--- src/rtl/game_pkg.sv ---
// Shared game constants, the tracker FSM state type and a small arithmetic helper.
package game_pkg;

    localparam int SCREEN_W      = 640;
    localparam int SCREEN_H      = 480;
    localparam int SCREEN_W_LO   = 320;
    localparam int SCREEN_H_LO   = 240;
    localparam int BALL_SIZE_DEF = 20;

    typedef enum logic [2:0] {
        WAIT_FRAME,
        ACCUM,
        LATCH,
        COMPUTE,
        REPORT
    } tracker_state_t;

    function automatic logic [9:0] absDiff(input logic [9:0] a, input logic [9:0] b);
        return (a >= b) ? (a - b) : (b - a);
    endfunction

endpackage

--- src/rtl/bbox_accumulator.sv ---
// Running min/max bounding box and saturating hit count for one frame of mask pixels.
module bbox_accumulator (
    input  logic        clk_25MHZ,
    input  logic        reset,
    input  logic        i_clear,
    input  logic        i_hit,
    input  logic [9:0]  i_x,
    input  logic [9:0]  i_y,
    output logic [9:0]  o_xMin,
    output logic [9:0]  o_xMax,
    output logic [9:0]  o_yMin,
    output logic [9:0]  o_yMax,
    output logic [18:0] o_count
);

    // A clear that coincides with a hit seeds the new frame with that pixel.
    always_ff @(posedge clk_25MHZ or posedge reset) begin
        if (reset) begin
            o_xMin  <= 10'h3FF;
            o_xMax  <= 10'd0;
            o_yMin  <= 10'h3FF;
            o_yMax  <= 10'd0;
            o_count <= 19'd0;
        end else if (i_clear) begin
            if (i_hit) begin
                o_xMin  <= i_x;
                o_xMax  <= i_x;
                o_yMin  <= i_y;
                o_yMax  <= i_y;
                o_count <= 19'd1;
            end else begin
                o_xMin  <= 10'h3FF;
                o_xMax  <= 10'd0;
                o_yMin  <= 10'h3FF;
                o_yMax  <= 10'd0;
                o_count <= 19'd0;
            end
        end else if (i_hit) begin
            if (i_x < o_xMin) o_xMin <= i_x;
            if (i_x > o_xMax) o_xMax <= i_x;
            if (i_y < o_yMin) o_yMin <= i_y;
            if (i_y > o_yMax) o_yMax <= i_y;
            if (o_count != 19'h7FFFF) o_count <= o_count + 19'd1;
        end
    end

endmodule

--- src/rtl/paddle_tracker.sv ---
// Per-frame player-object tracker: bounding box, frame-to-frame centre speed and a
// cooled-down ball overlap pulse for the game controller.
module paddle_tracker
    import game_pkg::*;
#(
    parameter int BALL_SIZE       = BALL_SIZE_DEF,
    parameter int MIN_PIXELS      = 64,
    parameter int COOLDOWN_FRAMES = 4,
    parameter int SPEED_FILTER    = 0
) (
    input  logic       clk_25MHZ,
    input  logic       reset,
    input  logic [9:0] x_pixel,
    input  logic [9:0] y_pixel,
    input  logic       de,
    input  logic       vsync,
    input  logic       mask_hit,
    input  logic       upscale,
    input  logic [9:0] ball_x,
    input  logic [9:0] ball_y,
    output logic       collision_detected,
    output logic [9:0] estimated_speed,
    output logic       obj_valid,
    output logic [9:0] obj_x_min,
    output logic [9:0] obj_x_max,
    output logic [9:0] obj_y_min,
    output logic [9:0] obj_y_max
);

    localparam int CD_W = (COOLDOWN_FRAMES < 1) ? 1 : $clog2(COOLDOWN_FRAMES + 1);

    tracker_state_t  r_state, w_nextState;
    logic            r_vsyncQ, w_frameEnd, r_scaleUp;
    logic            w_accHit, w_accClear;
    logic [9:0]      w_xScaled, w_yScaled;
    logic [9:0]      w_accXMin, w_accXMax, w_accYMin, w_accYMax;
    logic [18:0]     w_accCount;
    logic [9:0]      r_snapXMin, r_snapXMax, r_snapYMin, r_snapYMax;
    logic            r_snapValid;
    logic [9:0]      w_cx, w_cy, r_cx, r_cy, r_prevCx, r_prevCy;
    logic            r_prevValid;
    logic [10:0]     w_rawSum;
    logic [9:0]      w_rawSat, r_rawSpeed, w_newSpeed;
    logic [10:0]     w_ballXEnd, w_ballYEnd;
    logic            w_overlap;
    logic [CD_W-1:0] r_cooldown;

    assign w_frameEnd = vsync & ~r_vsyncQ;
    assign w_xScaled  = r_scaleUp ? x_pixel : {1'b0, x_pixel[9:1]};
    assign w_yScaled  = r_scaleUp ? y_pixel : {1'b0, y_pixel[9:1]};
    // Pixels after LATCH already belong to the next frame; the frame_end pixel is dropped.
    assign w_accHit   = de & mask_hit & (r_state != WAIT_FRAME) &
                        ~((r_state == ACCUM) & w_frameEnd);
    assign w_accClear = (r_state == LATCH);

    bbox_accumulator u_bbox (
        .clk_25MHZ (clk_25MHZ),
        .reset     (reset),
        .i_clear   (w_accClear),
        .i_hit     (w_accHit),
        .i_x       (w_xScaled),
        .i_y       (w_yScaled),
        .o_xMin    (w_accXMin),
        .o_xMax    (w_accXMax),
        .o_yMin    (w_accYMin),
        .o_yMax    (w_accYMax),
        .o_count   (w_accCount)
    );

    assign w_cx       = 10'(({1'b0, r_snapXMin} + {1'b0, r_snapXMax}) >> 1);
    assign w_cy       = 10'(({1'b0, r_snapYMin} + {1'b0, r_snapYMax}) >> 1);
    assign w_rawSum   = {1'b0, absDiff(w_cx, r_prevCx)} + {1'b0, absDiff(w_cy, r_prevCy)};
    assign w_rawSat   = w_rawSum[10] ? 10'h3FF : w_rawSum[9:0];
    assign w_newSpeed = (SPEED_FILTER != 0)
                        ? 10'(({1'b0, estimated_speed} + {1'b0, r_rawSpeed}) >> 1)
                        : r_rawSpeed;

    assign w_ballXEnd = {1'b0, ball_x} + 11'(BALL_SIZE - 1);
    assign w_ballYEnd = {1'b0, ball_y} + 11'(BALL_SIZE - 1);
    assign w_overlap  = ({1'b0, ball_x} <= {1'b0, r_snapXMax}) && (w_ballXEnd >= {1'b0, r_snapXMin}) &&
                        ({1'b0, ball_y} <= {1'b0, r_snapYMax}) && (w_ballYEnd >= {1'b0, r_snapYMin});

    always_ff @(posedge clk_25MHZ or posedge reset) begin
        if (reset) r_state <= WAIT_FRAME;
        else       r_state <= w_nextState;
    end

    // A frame_end outside ACCUM/WAIT_FRAME is simply not acted upon.
    always_comb begin
        w_nextState = r_state;
        case (r_state)
            WAIT_FRAME: if (w_frameEnd) w_nextState = ACCUM;
            ACCUM:      if (w_frameEnd) w_nextState = LATCH;
            LATCH:      w_nextState = COMPUTE;
            COMPUTE:    w_nextState = REPORT;
            REPORT:     w_nextState = ACCUM;
            default:    w_nextState = WAIT_FRAME;
        endcase
    end

    // Scale follows upscale while idle so the first frame after reset uses the live setting.
    always_ff @(posedge clk_25MHZ or posedge reset) begin
        if (reset) begin
            r_vsyncQ    <= 1'b0;
            r_scaleUp   <= 1'b0;
            r_snapXMin  <= 10'd0;
            r_snapXMax  <= 10'd0;
            r_snapYMin  <= 10'd0;
            r_snapYMax  <= 10'd0;
            r_snapValid <= 1'b0;
            r_cx        <= 10'd0;
            r_cy        <= 10'd0;
            r_rawSpeed  <= 10'd0;
        end else begin
            r_vsyncQ <= vsync;
            if (r_state == WAIT_FRAME || r_state == COMPUTE) r_scaleUp <= upscale;
            if (r_state == LATCH) begin
                r_snapXMin  <= w_accXMin;
                r_snapXMax  <= w_accXMax;
                r_snapYMin  <= w_accYMin;
                r_snapYMax  <= w_accYMax;
                r_snapValid <= (w_accCount >= 19'(MIN_PIXELS));
            end
            if (r_state == COMPUTE) begin
                r_cx       <= w_cx;
                r_cy       <= w_cy;
                r_rawSpeed <= (r_snapValid && r_prevValid) ? w_rawSat : 10'd0;
            end
        end
    end

    always_ff @(posedge clk_25MHZ or posedge reset) begin
        if (reset) begin
            collision_detected <= 1'b0;
            estimated_speed    <= 10'd0;
            obj_valid          <= 1'b0;
            obj_x_min          <= 10'd0;
            obj_x_max          <= 10'd0;
            obj_y_min          <= 10'd0;
            obj_y_max          <= 10'd0;
            r_prevCx           <= 10'd0;
            r_prevCy           <= 10'd0;
            r_prevValid        <= 1'b0;
            r_cooldown         <= '0;
        end else begin
            collision_detected <= 1'b0;
            if (r_state == REPORT) begin
                estimated_speed <= w_newSpeed;
                obj_valid       <= r_snapValid;
                if (r_snapValid) begin
                    obj_x_min <= r_snapXMin;
                    obj_x_max <= r_snapXMax;
                    obj_y_min <= r_snapYMin;
                    obj_y_max <= r_snapYMax;
                end
                r_prevCx    <= r_cx;
                r_prevCy    <= r_cy;
                r_prevValid <= r_snapValid;
                if (w_overlap && r_snapValid && r_cooldown == '0) begin
                    collision_detected <= 1'b1;
                    r_cooldown         <= CD_W'(COOLDOWN_FRAMES);
                end else if (r_cooldown != '0) begin
                    r_cooldown <= r_cooldown - CD_W'(1);
                end
            end
        end
    end

endmodule

--- config.mk ---
export PLATFORM = asap7
export DESIGN_NAME = paddle_tracker
export DESIGN_NICKNAME = d
export VERILOG_FILES = /design/src/rtl/game_pkg.sv /design/src/rtl/bbox_accumulator.sv /design/src/rtl/paddle_tracker.sv
export SDC_FILE = /design/constraint.sdc
export NUM_CORES = 1
export LEC_CHECK = 0
export BUFFER_PORTS_ARGS = -buffer_cell BUFx3_ASAP7_75t_R
export CORE_MARGIN = 1.5
export CORE_UTILIZATION = 65
export CORNER = TC
export DETAILED_ROUTE_END_ITERATION = 6
export HOLD_SLACK_MARGIN = 6.0
export PLACE_DENSITY = 0.91
export SYNTH_ARGS = -nofsm -noshare
export SYNTH_HDL_FRONTEND = slang
export SYNTH_SLANG_ARGS = --single-unit
--- constraint.sdc ---
# times in ps, capacitances in fF
create_clock -name clk_25MHZ -period 2070 [get_ports clk_25MHZ]
set_clock_uncertainty 5 [all_clocks]
set_input_delay 103.5 -clock clk_25MHZ [delete_from_list [all_inputs] [get_ports clk_25MHZ]]
set_output_delay 103.5 -clock clk_25MHZ [all_outputs]
set_load 2 [all_outputs]
# After elaboration in Yosys (flattened, before gate mapping)
# Cells that the tools add are included.
# totals
reg_bits	210
output_inout_bits	52
word_cells	121
# op_classes
addsub	11
order_cmp	11
eq_ne	7
n_mux	33
n_bitwise	7
n_reduce_logical	26
# op_table
op	count
10-bit two-way mux	22
19-bit two-way mux	3
10-bit subtractor	4
10-bit by 10-bit adder with 11-bit output	3
10-bit by 5-bit adder with 11-bit output (second input constant)	2
11-bit by 10-bit greater-or-equal comparator with 1-bit output	2
10-bit greater-or-equal comparator	2
10-bit > comparator	2
10-bit less-or-equal comparator	2
10-bit < comparator	2
19-bit by 1-bit adder with 19-bit output (second input constant)	1
19-bit by 7-bit greater-or-equal comparator with 1-bit output (second input constant)	1
19-bit inequality test (second input constant)	1
2-bit AND reduction	8
3-bit one-hot mux with 5 select lines	1
2-bit nonzero test	7
3-bit two-way mux	4
3-bit by 2-bit == test with 1-bit output (second input constant)	2
1-bit logical AND	6
3-bit zero test	2
3-bit nonzero test	2
1-bit AND	5
2-bit inequality test (second input constant)	2
3-bit by 1-bit == test with 1-bit output (second input constant)	1
other kinds (5)	8

# Longest topological paths before layout
# Gate-level depths: netlist of the first run.
# depth
ltp_word	9
ltp_mapped	22

# Modules after synthesis
# A second synthesis of the first run with hierarchy kept.
# unflattened
hier_cells	1723
hier_area_um2	235.729
# modules_own_cells
mod	instances	cells_each	area_each_um2	seq_area_each_um2
paddle_tracker	1	1278	174.843	57.241
bbox_accumulator	1	445	60.886	22.366

# Least setup slack after synthesis of the first run
# Ideal clock, no wire load.
# synth_path
kind	reg-to-reg
startpoint	register r_snapXMin[0]
endpoint	register r_rawSpeed[9]
setup_time_ps	8.5
arrival_ps	741.2
path_slack_ps	1315.3
stages_incl_launch_ff	23
synth_period_minus_slack_ps	754.7
cell_sequence	DFFASRHQNx1 OR2x2 FAx1 XNOR2x2 XOR2x2 INVx1 FAx1 INVx1 MAJx2 MAJx2 AO221x1 AND4x1 OR3x1 AND2x2 FAx1 MAJx2 MAJx2 MAJx2 AOI211x1 OA21x2 BUFx2 OA21x2 OR4x1
# synth_via
elab_chain_len	6
word_cells_on_any_way	8
# synth_lines
item	line	source
from (decl)	paddle_tracker.sv:38	logic [9:0] r_snapXMin, r_snapXMax, r_snapYMin, r_snapYMax;
from (signal assigned)	paddle_tracker.sv:118	r_snapXMin <= w_accXMin;
10-bit by 10-bit adder with 11-bit output *	paddle_tracker.sv:70	assign w_cx = 10'(({1'b0, r_snapXMin} + {1'b0, r_snapXMax}) >> 1);
via w_cx[1]	paddle_tracker.sv:40	logic [9:0] w_cx, w_cy, r_cx, r_cy, r_prevCx, r_prevCy;
10-bit subtractor or 10-bit greater-or-equal comparator (tied branches)	game_pkg.sv:19	return (a >= b) ? (a - b) : (b - a);
10-bit two-way mux *	game_pkg.sv:19	
10-bit by 10-bit adder with 11-bit output *	paddle_tracker.sv:72	assign w_rawSum = {1'b0, absDiff(w_cx, r_prevCx)} + {1'b0, absDiff(w_cy, r_prevCy)};
10-bit two-way mux *	paddle_tracker.sv:73	assign w_rawSat = w_rawSum[10] ? 10'h3FF : w_rawSum[9:0];
10-bit two-way mux *	paddle_tracker.sv:127	r_rawSpeed <= (r_snapValid && r_prevValid) ? w_rawSat : 10'd0;
to (signal assigned)	paddle_tracker.sv:127	
to (decl)	paddle_tracker.sv:43	logic [9:0] w_rawSat, r_rawSpeed, w_newSpeed;
# The timed path passes the listed nets; every way through them passes the cells marked *.
# A chain may end at the register's enable or synchronous reset.

# Worst setup path in the final report of the first run
# Ends and elaborated chain as after synthesis.

==> results of run 1 <==
## state kept, by name (all words and copies together) (netlist names), 3 cells and up
signal           count
estimated_speed     10
obj_x_max           10
obj_x_min           10
obj_y_max           10
obj_y_min           10
r_cooldown           3
r_cx                10
r_cy                10
r_prevCx            10
r_prevCy            10
r_rawSpeed          10
r_snapXMax          10
r_snapXMin          10
r_snapYMax          10
r_snapYMin          10
r_state              3
u_bbox.o_count      19
u_bbox.o_xMax       10
u_bbox.o_xMin       10
u_bbox.o_yMax       10
u_bbox.o_yMin       10
## cells in the mapped netlist, types with 4 or more instances
| cell | n | area [sq um] |
|---|---|---|
| AOI21x1 | 52 | 6.07 |
| OA21x2 | 120 | 12.2 |
| AOI211x1 | 9 | 1.57 |
| XOR2x2 | 46 | 7.38 |
| BUFx2 | 80 | 5.83 |
| OA22x2 | 9 | 1.31 |
| MAJx2 | 81 | 10.6 |
| DFFASRHQNx1 | 210 | 79.6 |
| AO21x1 | 114 | 9.97 |
| OR3x1 | 49 | 4.29 |
| OAI22x1 | 6 | 0.875 |
| NOR3x1 | 6 | 0.962 |
| NAND2x1 | 159 | 13.9 |
| AO211x2 | 7 | 1.63 |
| AND2x2 | 125 | 10.9 |
| OR2x2 | 58 | 5.07 |
| AND3x1 | 37 | 3.24 |
| AND4x1 | 13 | 1.33 |
| BUFx3 | 7 | 0.612 |
| OA222x2 | 6 | 1.05 |
| AO22x1 | 19 | 2.49 |
| NOR2x1 | 48 | 4.20 |
| AOI22x1 | 8 | 1.17 |
| AO222x2 | 4 | 0.700 |
| AO221x1 | 19 | 2.77 |
| FAx1 | 8 | 1.63 |
| INVx1 | 129 | 5.64 |
| XNOR2x2 | 71 | 11.4 |
| OA211x2 | 36 | 4.20 |
| OR4x1 | 20 | 2.04 |
| OAI21x1 | 17 | 1.98 |
## worst paths after layout
| path | end | slack, ps | cells past startpoint |
|---|---|---|---|
| max reg2reg | r_rawSpeed[9] | 1282 | 21 |
| max | r_rawSpeed[9] | 1282 | 21 |
| min in group asynchronous | r_scaleUp | 42 | 2 |
| min reg2reg | r_cooldown[2] | 59 | 1 |
| min | r_vsyncQ | 18 | 2 |
| max in group asynchronous | u_bbox.o_yMin[7] | 1791 | 3 |
## worst reg2reg max path: stages (launching register included)
cell and delay (ps):
DFFASRHQNx1 81, OR2x2 37, FAx1 32, XNOR2x2 45, XOR2x2 41, INVx1 24, FAx1 42, INVx1 20
MAJx2 33, MAJx2 34, AO221x1 40, AND4x1 27, OR3x1 34, AND2x2 25, FAx1 30, MAJx2 34
MAJx2 27, MAJx2 27, AOI211x1 31, OA21x2 45, OA21x2 30, OR4x1 37
## through the flow
stage / util / hold slack [ps] / instances / worst slack [ps]
6_report: 0.732 / 18.2 / 2002 / 1282
5_1_grt: 0.732 / 13.3 / 2002 / 1257
4_1_cts: 0.732 / 15.9 / 2002 / 1284
3_5_place_dp: 0.709 / 59.2 / 1953 / 1292
3_3_place_gp: 0.709 / 57.8 / 1953 / 1306
2_1_floorplan: - / 55.0 / 1805 / 1131
## cell families (layout without fill, tap and decap cells)
group	Yosys count	after routing	synth area share
and+or+nand+nor	525	525	0.215
xor gates and xnor gates	118	118	0.0860
AOI/OAI and AO/OA	433	433	0.224
buffers and inverters	220	283	0.0574
DFF	210	210	0.362
other	1	210	0.000199
adders and majority gates	89	89	0.0557
## area by class of cell
class                           instances  area [sq um]  share of cell area
Multi-Input combinational cell       1165           128               0.526
Sequential cell                       210          79.6               0.328
Timing Repair Buffer                  106          9.32              0.0383
Tie cell                              210          9.19              0.0378
Clock buffer                           47          7.29              0.0300
Inverter                              129          5.69              0.0234
Tap cell                              134          3.91              0.0161
Clock inverter                          1        0.0875            0.000360
## per-layer routing
layer  vias up  GRT usage
M7           -          0
M6           0          0
M5           0     0.0177
M4         125     0.0188
M3        1064      0.243
M2        8688      0.260
M1        5727          -
## timing repair
item,in CTS,in global routing
setup endpoints to repair,0,0
hold buffers,1,0
hold endpoints to repair,1,0
gates resized for setup,0,0
==> metrics.yaml, run 1 <==
run_status:
  outcome: "finished clean"
synth:
  synth-seq-cells: 210
  yosysWarnings: 1
  synth.avg_cell_area_sq_um: 0.138
  synth-async-reset-ratio: 1.00
  netlist_instances: 1596
  synth_top_flop_cell: "DFFASRHQNx1"
  yosys.cell_types.count: 47
  ys_seq_area_frac: 0.362
  syn_area_sq_um: 220
detailed_routing:
  maxUsedRoutingLayer: "M5"
  ant_nets: 0
  drtPass1Iterations: 4
  drtIter0Drc: 453
  vias_per_cell: 7.79
  route.m4.wl_um: 486
  wirelength_um: 4300
  wl_m2_um: 1430
  wire_per_inst_um: 2.15
  wl_m3_um: 2270
  via_count: 15604
  drc_errors: 0
timing:
  tns_ps: 0
  rsz0062_at_grt: "false"
  finalHoldViolCount: 0
  fmax_ghz: 1.27
  tightestPinTransition_ps: 259
  slew_headroom: 0.189
  setup_viol: 0
  drv_slew: 0
  finalCritPeriodShare: 0.381
  min_period_ps: 788
floorplan:
  core-area_sq_um: 332
  dieArea_sq_um: 458
  row_count: 67
  die_y_um: 21.4
  initial_core_util: 0.663
  die_x_um: 21.4
  io_pins: 98
worst_setup_path:
  timing.critical_path.mode_cell: "MAJx2"
  crit_start: "r_snapXMin[0]"
  timing.rr.start: "r_snapXMin[0]"
  start_kind: "register"
  worstPathMaxFanout: 10
  slowest_stage: "DFFASRHQNx1"
  path_cells: "OR2x2 > FAx1 > XNOR2x2 > XOR2x2 > INVx1 > FAx1 > INVx1 > MAJx2 > MAJx2 > AO221x1 > AND4x1 > OR3x1 > AND2x2 > FAx1 > MAJx2 > MAJx2 > MAJx2 > AOI211x1 > OA21x2 > OA21x2 > OR4x1"
  crit_arrival_ps: 875
  path_class: "register to register"
  crit_buf_inv: 2
  required_ps: 2157
  cpPeakStageDelay_ps: 81
  critical-path-top-delay-family: "adder cells"
  cp-end-kind: "register"
finish:
  fin_area_sq_um: 243
  n_antenna_cell: 0
  syn2layout_area_growth_pct: 10.3
  final_cell_mix: "DFFASRHQNx1 (210), TIEHIx1 (210), NAND2x1 (159)"
  fill_cells: 1580
  nNetsFinal: 1902
  drive_above_1_share: 0.389
place:
  place_area_sq_um: 236
  port_buffers: 97
  gp_congestion: 0.583
  place_hpwl_um: 3250
clock_network:
  cts_buffers: 26
  cts_sinks: 210
  cts_buffer_depth: 3
  cts_setup_buffers: 0
  insertion_delay_ps: 101
  cts_tree: "done"
  cts.reportedPaths.clkPinSlew_ps: 16
  ctsRootBufferMaster: "BUFx4"
  cts.htree.levels: 1
global_route:
  grt_pass1_wl_um: 6940
  grt_overflow: 0
  grt_max_degree: 95
  grt_pass1_vias: 14105
  track_usage: 0.112
hold_path:
  hold_class: "input pin to register"
  min-delay-start: "vsync"
run:
  max_cap_viol_count: 0
Power of run 1 is not shown: default switching activity piles up to over one toggle a cycle in this logic, so the estimate is an artifact.
==> inputs of run 2 (changes only) <==
--- a/config.mk
+++ b/config.mk
@@ -7,11 +7,11 @@
 export LEC_CHECK = 0
 export BUFFER_PORTS_ARGS = -buffer_cell BUFx3_ASAP7_75t_R
 export CORE_MARGIN = 1.5
-export CORE_UTILIZATION = 65
+export CORE_UTILIZATION = 62
 export CORNER = TC
 export DETAILED_ROUTE_END_ITERATION = 6
 export HOLD_SLACK_MARGIN = 6.0
-export PLACE_DENSITY = 0.91
+export PLACE_DENSITY = 0.88
 export SYNTH_ARGS = -nofsm -noshare
 export SYNTH_HDL_FRONTEND = slang
 export SYNTH_SLANG_ARGS = --single-unit
==> constraint.sdc (replaced) <==
# times in ps, capacitances in fF
create_clock -name clk_25MHZ -period 730 [get_ports clk_25MHZ]
set_clock_uncertainty 5 [all_clocks]
set_input_delay 36.5 -clock clk_25MHZ [delete_from_list [all_inputs] [get_ports clk_25MHZ]]
set_output_delay 36.5 -clock clk_25MHZ [all_outputs]
set_load 2 [all_outputs]
==> run 2 against run 1 <==
  * Via count up 1.5%
  * Global-route usage decreased by 0.38 points
  * Setup slack worse by 1300 ps
  * Final cell count up 4.8%
  * Wire length is 1.4% higher
  * Flip-flop and latch count unchanged
  * Core utilization shrank 1.6 points
  * Register-to-register slack got worse by 1300 ps
  * Worst hold slack worse by 8.3 ps
==> metrics.yaml, run 2 (synthesis results as in run 1) <==
run_status:
  outcome: "finished clean"
global_route:
  grt_max_degree: 70  # -26%
  track_usage: 0.108  # -0.00381
  grt_overflow: 0  # unchanged
  grt_pass1_wl_um: 7010  # +1.1%
  grt_pass1_vias: 14439  # +2.4%
detailed_routing:
  via_count: 15833  # +1.5%
  drc_errors: 0  # unchanged
  vias_per_cell: 7.55  # -3.2%
  drtIter0Drc: 449  # -0.88%
  wirelength_um: 4360  # +1.4%
  wl_m2_um: 1480  # +3.5%
  wire_per_inst_um: 2.08  # -3.2%
  ant_nets: 0  # unchanged
  route.m4.wl_um: 489  # +0.62%
  wl_m3_um: 2270  # about the same
  drtPass1Iterations: 4  # unchanged
hold_path:
  hold_class: "input pin to register"
worst_setup_path:
  cp-end-kind: "register"
  required_ps: 817  # -1340 ps
  path_class: "register to register"
  worstPathMaxFanout: 7  # -3
  start_kind: "register"
  crit_arrival_ps: 802  # -73 ps
finish:
  drive_above_1_share: 0.418  # +0.0297
  n_antenna_cell: 0  # unchanged
  fin_cells: 2098  # +4.8%
  largest_register: "u_bbox.o_count"
  syn2layout_area_growth_pct: 13.8
  nNetsFinal: 1994  # +4.8%
  multi_input_area_sq_um: 128  # about the same
  fill_cells: 1669  # +5.6%
  largest_reg_flops: 19  # unchanged
  seq_area_sq_um: 79.6  # unchanged
  final_cell_mix: "DFFASRHQNx1 (210), TIEHIx1 (210), NAND2x1 (159)"
timing:
  drv_slew: 0  # unchanged
  holdWs_ps: 9.92  # -8.33 ps
  min_period_ps: 714  # -73.3 ps
  finalHoldViolCount: 0  # unchanged
  slew_headroom: 0.251  # +0.0619
  setup_viol: 0  # unchanged
  fmax_ghz: 1.40  # +10%
  tightestPinTransition_ps: 240  # -19.8 ps
  finalCritPeriodShare: 0.979  # +0.598
floorplan:
  row_count: 69  # +3.0%
  dieArea_sq_um: 477  # +4.2%
  io_pins: 98  # unchanged
  die_y_um: 21.8  # +2.1%
  initial_core_util: 0.629  # -0.0340
  core-area_sq_um: 350  # +5.4%
  die_x_um: 21.8  # +2.1%
place:
  place_hpwl_um: 3290  # +1.3%
  dpl.cell_count: 1997  # +2.3%
  port_buffers: 97  # unchanged
  gp_congestion: 0.613  # +5.2%
clock_network:
  cts_sinks: 210  # unchanged
  ctsRootBufferMaster: "BUFx4"
  insertion_delay_ps: 103  # +2 ps
  cts.htree.levels: 1  # unchanged
  cts_buffers: 27  # +3.8%
  cts_tree: "done"
  cts_buffer_depth: 3  # unchanged
  cts.reportedPaths.clkPinSlew_ps: 17  # about the same
run:
  max_cap_viol_count: 0  # unchanged
## run 2: changes by cell type in the layout (fill, tap and decap cells not counted)
cell    change
AND4x2      +1
BUFx2      +43
INVx1       -1
BUFx8       +6
INVx4       -1
BUFx10      -4
INVx6       +1
OA21x2      +1
AND4x1      -1
INVx3       +2
BUFx3      +46
BUFx6f      -1
## run 2: worst max-delay path: stages, from the launching register on
cell and delay [ps]:
DFFASRHQNx1 62, OR2x2 30, FAx1 33, XNOR2x2 44
XNOR2x2 40, FAx1 30, MAJx2 38, MAJx2 30
OA31x2 25, OR4x2 53, AO21x1 29, OA211x2 38
OA22x2 28, AO221x1 33, AO221x1 30, OA211x2 39
OA211x2 43, OA211x2 33, OR4x1 36
## run 2: layout make-up
| type | instances | area share |
|---|---|---|
| clock buffers | 47 | 0.0294 |
| flip-flops and latches | 210 | 0.318 |
| well taps | 138 | 0.0161 |
| repair buffers | 196 | 0.0657 |
| multi-input cells | 1166 | 0.511 |
| tie cells | 210 | 0.0367 |
| clock inverters | 2 | 0.000640 |
| inverters | 129 | 0.0229 |
## run 2: what timing repair did
action,in CTS,in global routing
gates cloned,0,1
setup endpoints to repair,1,10
gates resized for setup,0,2
hold buffers,45,1
pin swaps,1,7
endpoints found under the hold margin,143,3
setup buffers,0,5
## run 2: final timing paths
| kind | startpoint | to | slack (ps) | cells past startpoint |
|---|---|---|---|---|
| worst max register to register | r_snapYMax[0] | r_rawSpeed[9] | 16 | 18 |
| max in group asynchronous | reset | r_prevCx[4] | 527 | 7 |
| worst min-delay path | de | u_bbox.o_yMin[9] | 10 | 5 |
| worst max-delay path | r_snapYMax[0] | r_rawSpeed[9] | 16 | 18 |
| worst min register to register | r_cooldown[2] | r_cooldown[2] | 58 | 1 |
| min in group asynchronous | reset | u_bbox.o_count[18] | 24 | 6 |
## run 2: per-stage QoR
stage / setup WS, ps / cell area [sq um] / TNS (ps) / utilization
after floorplan: -3.65 / 229 / -6.89 / -
after global placement: 16.6 / 239 / 0 / 0.683
after detailed placement: 6.98 / 239 / 0 / 0.683
after CTS: 1.53 / 250 / 0 / 0.714
after global routing: -3.54 / 251 / -3.54 / 0.716
final: 15.5 / 251 / 0 / 0.716
## run 2: layer usage
metal | vias up | GRT usage | part of all wire
M3 | 1057 | 0.234 | 0.52
M7 | - | 0 | 0.00023
M6 | 2 | 0 | 0
M2 | 8728 | 0.250 | 0.34
M5 | 2 | 0.0184 | 0.026
M4 | 131 | 0.0196 | 0.11
M1 | 5913 | - | -
Power of run 2 is left out for the same reason.
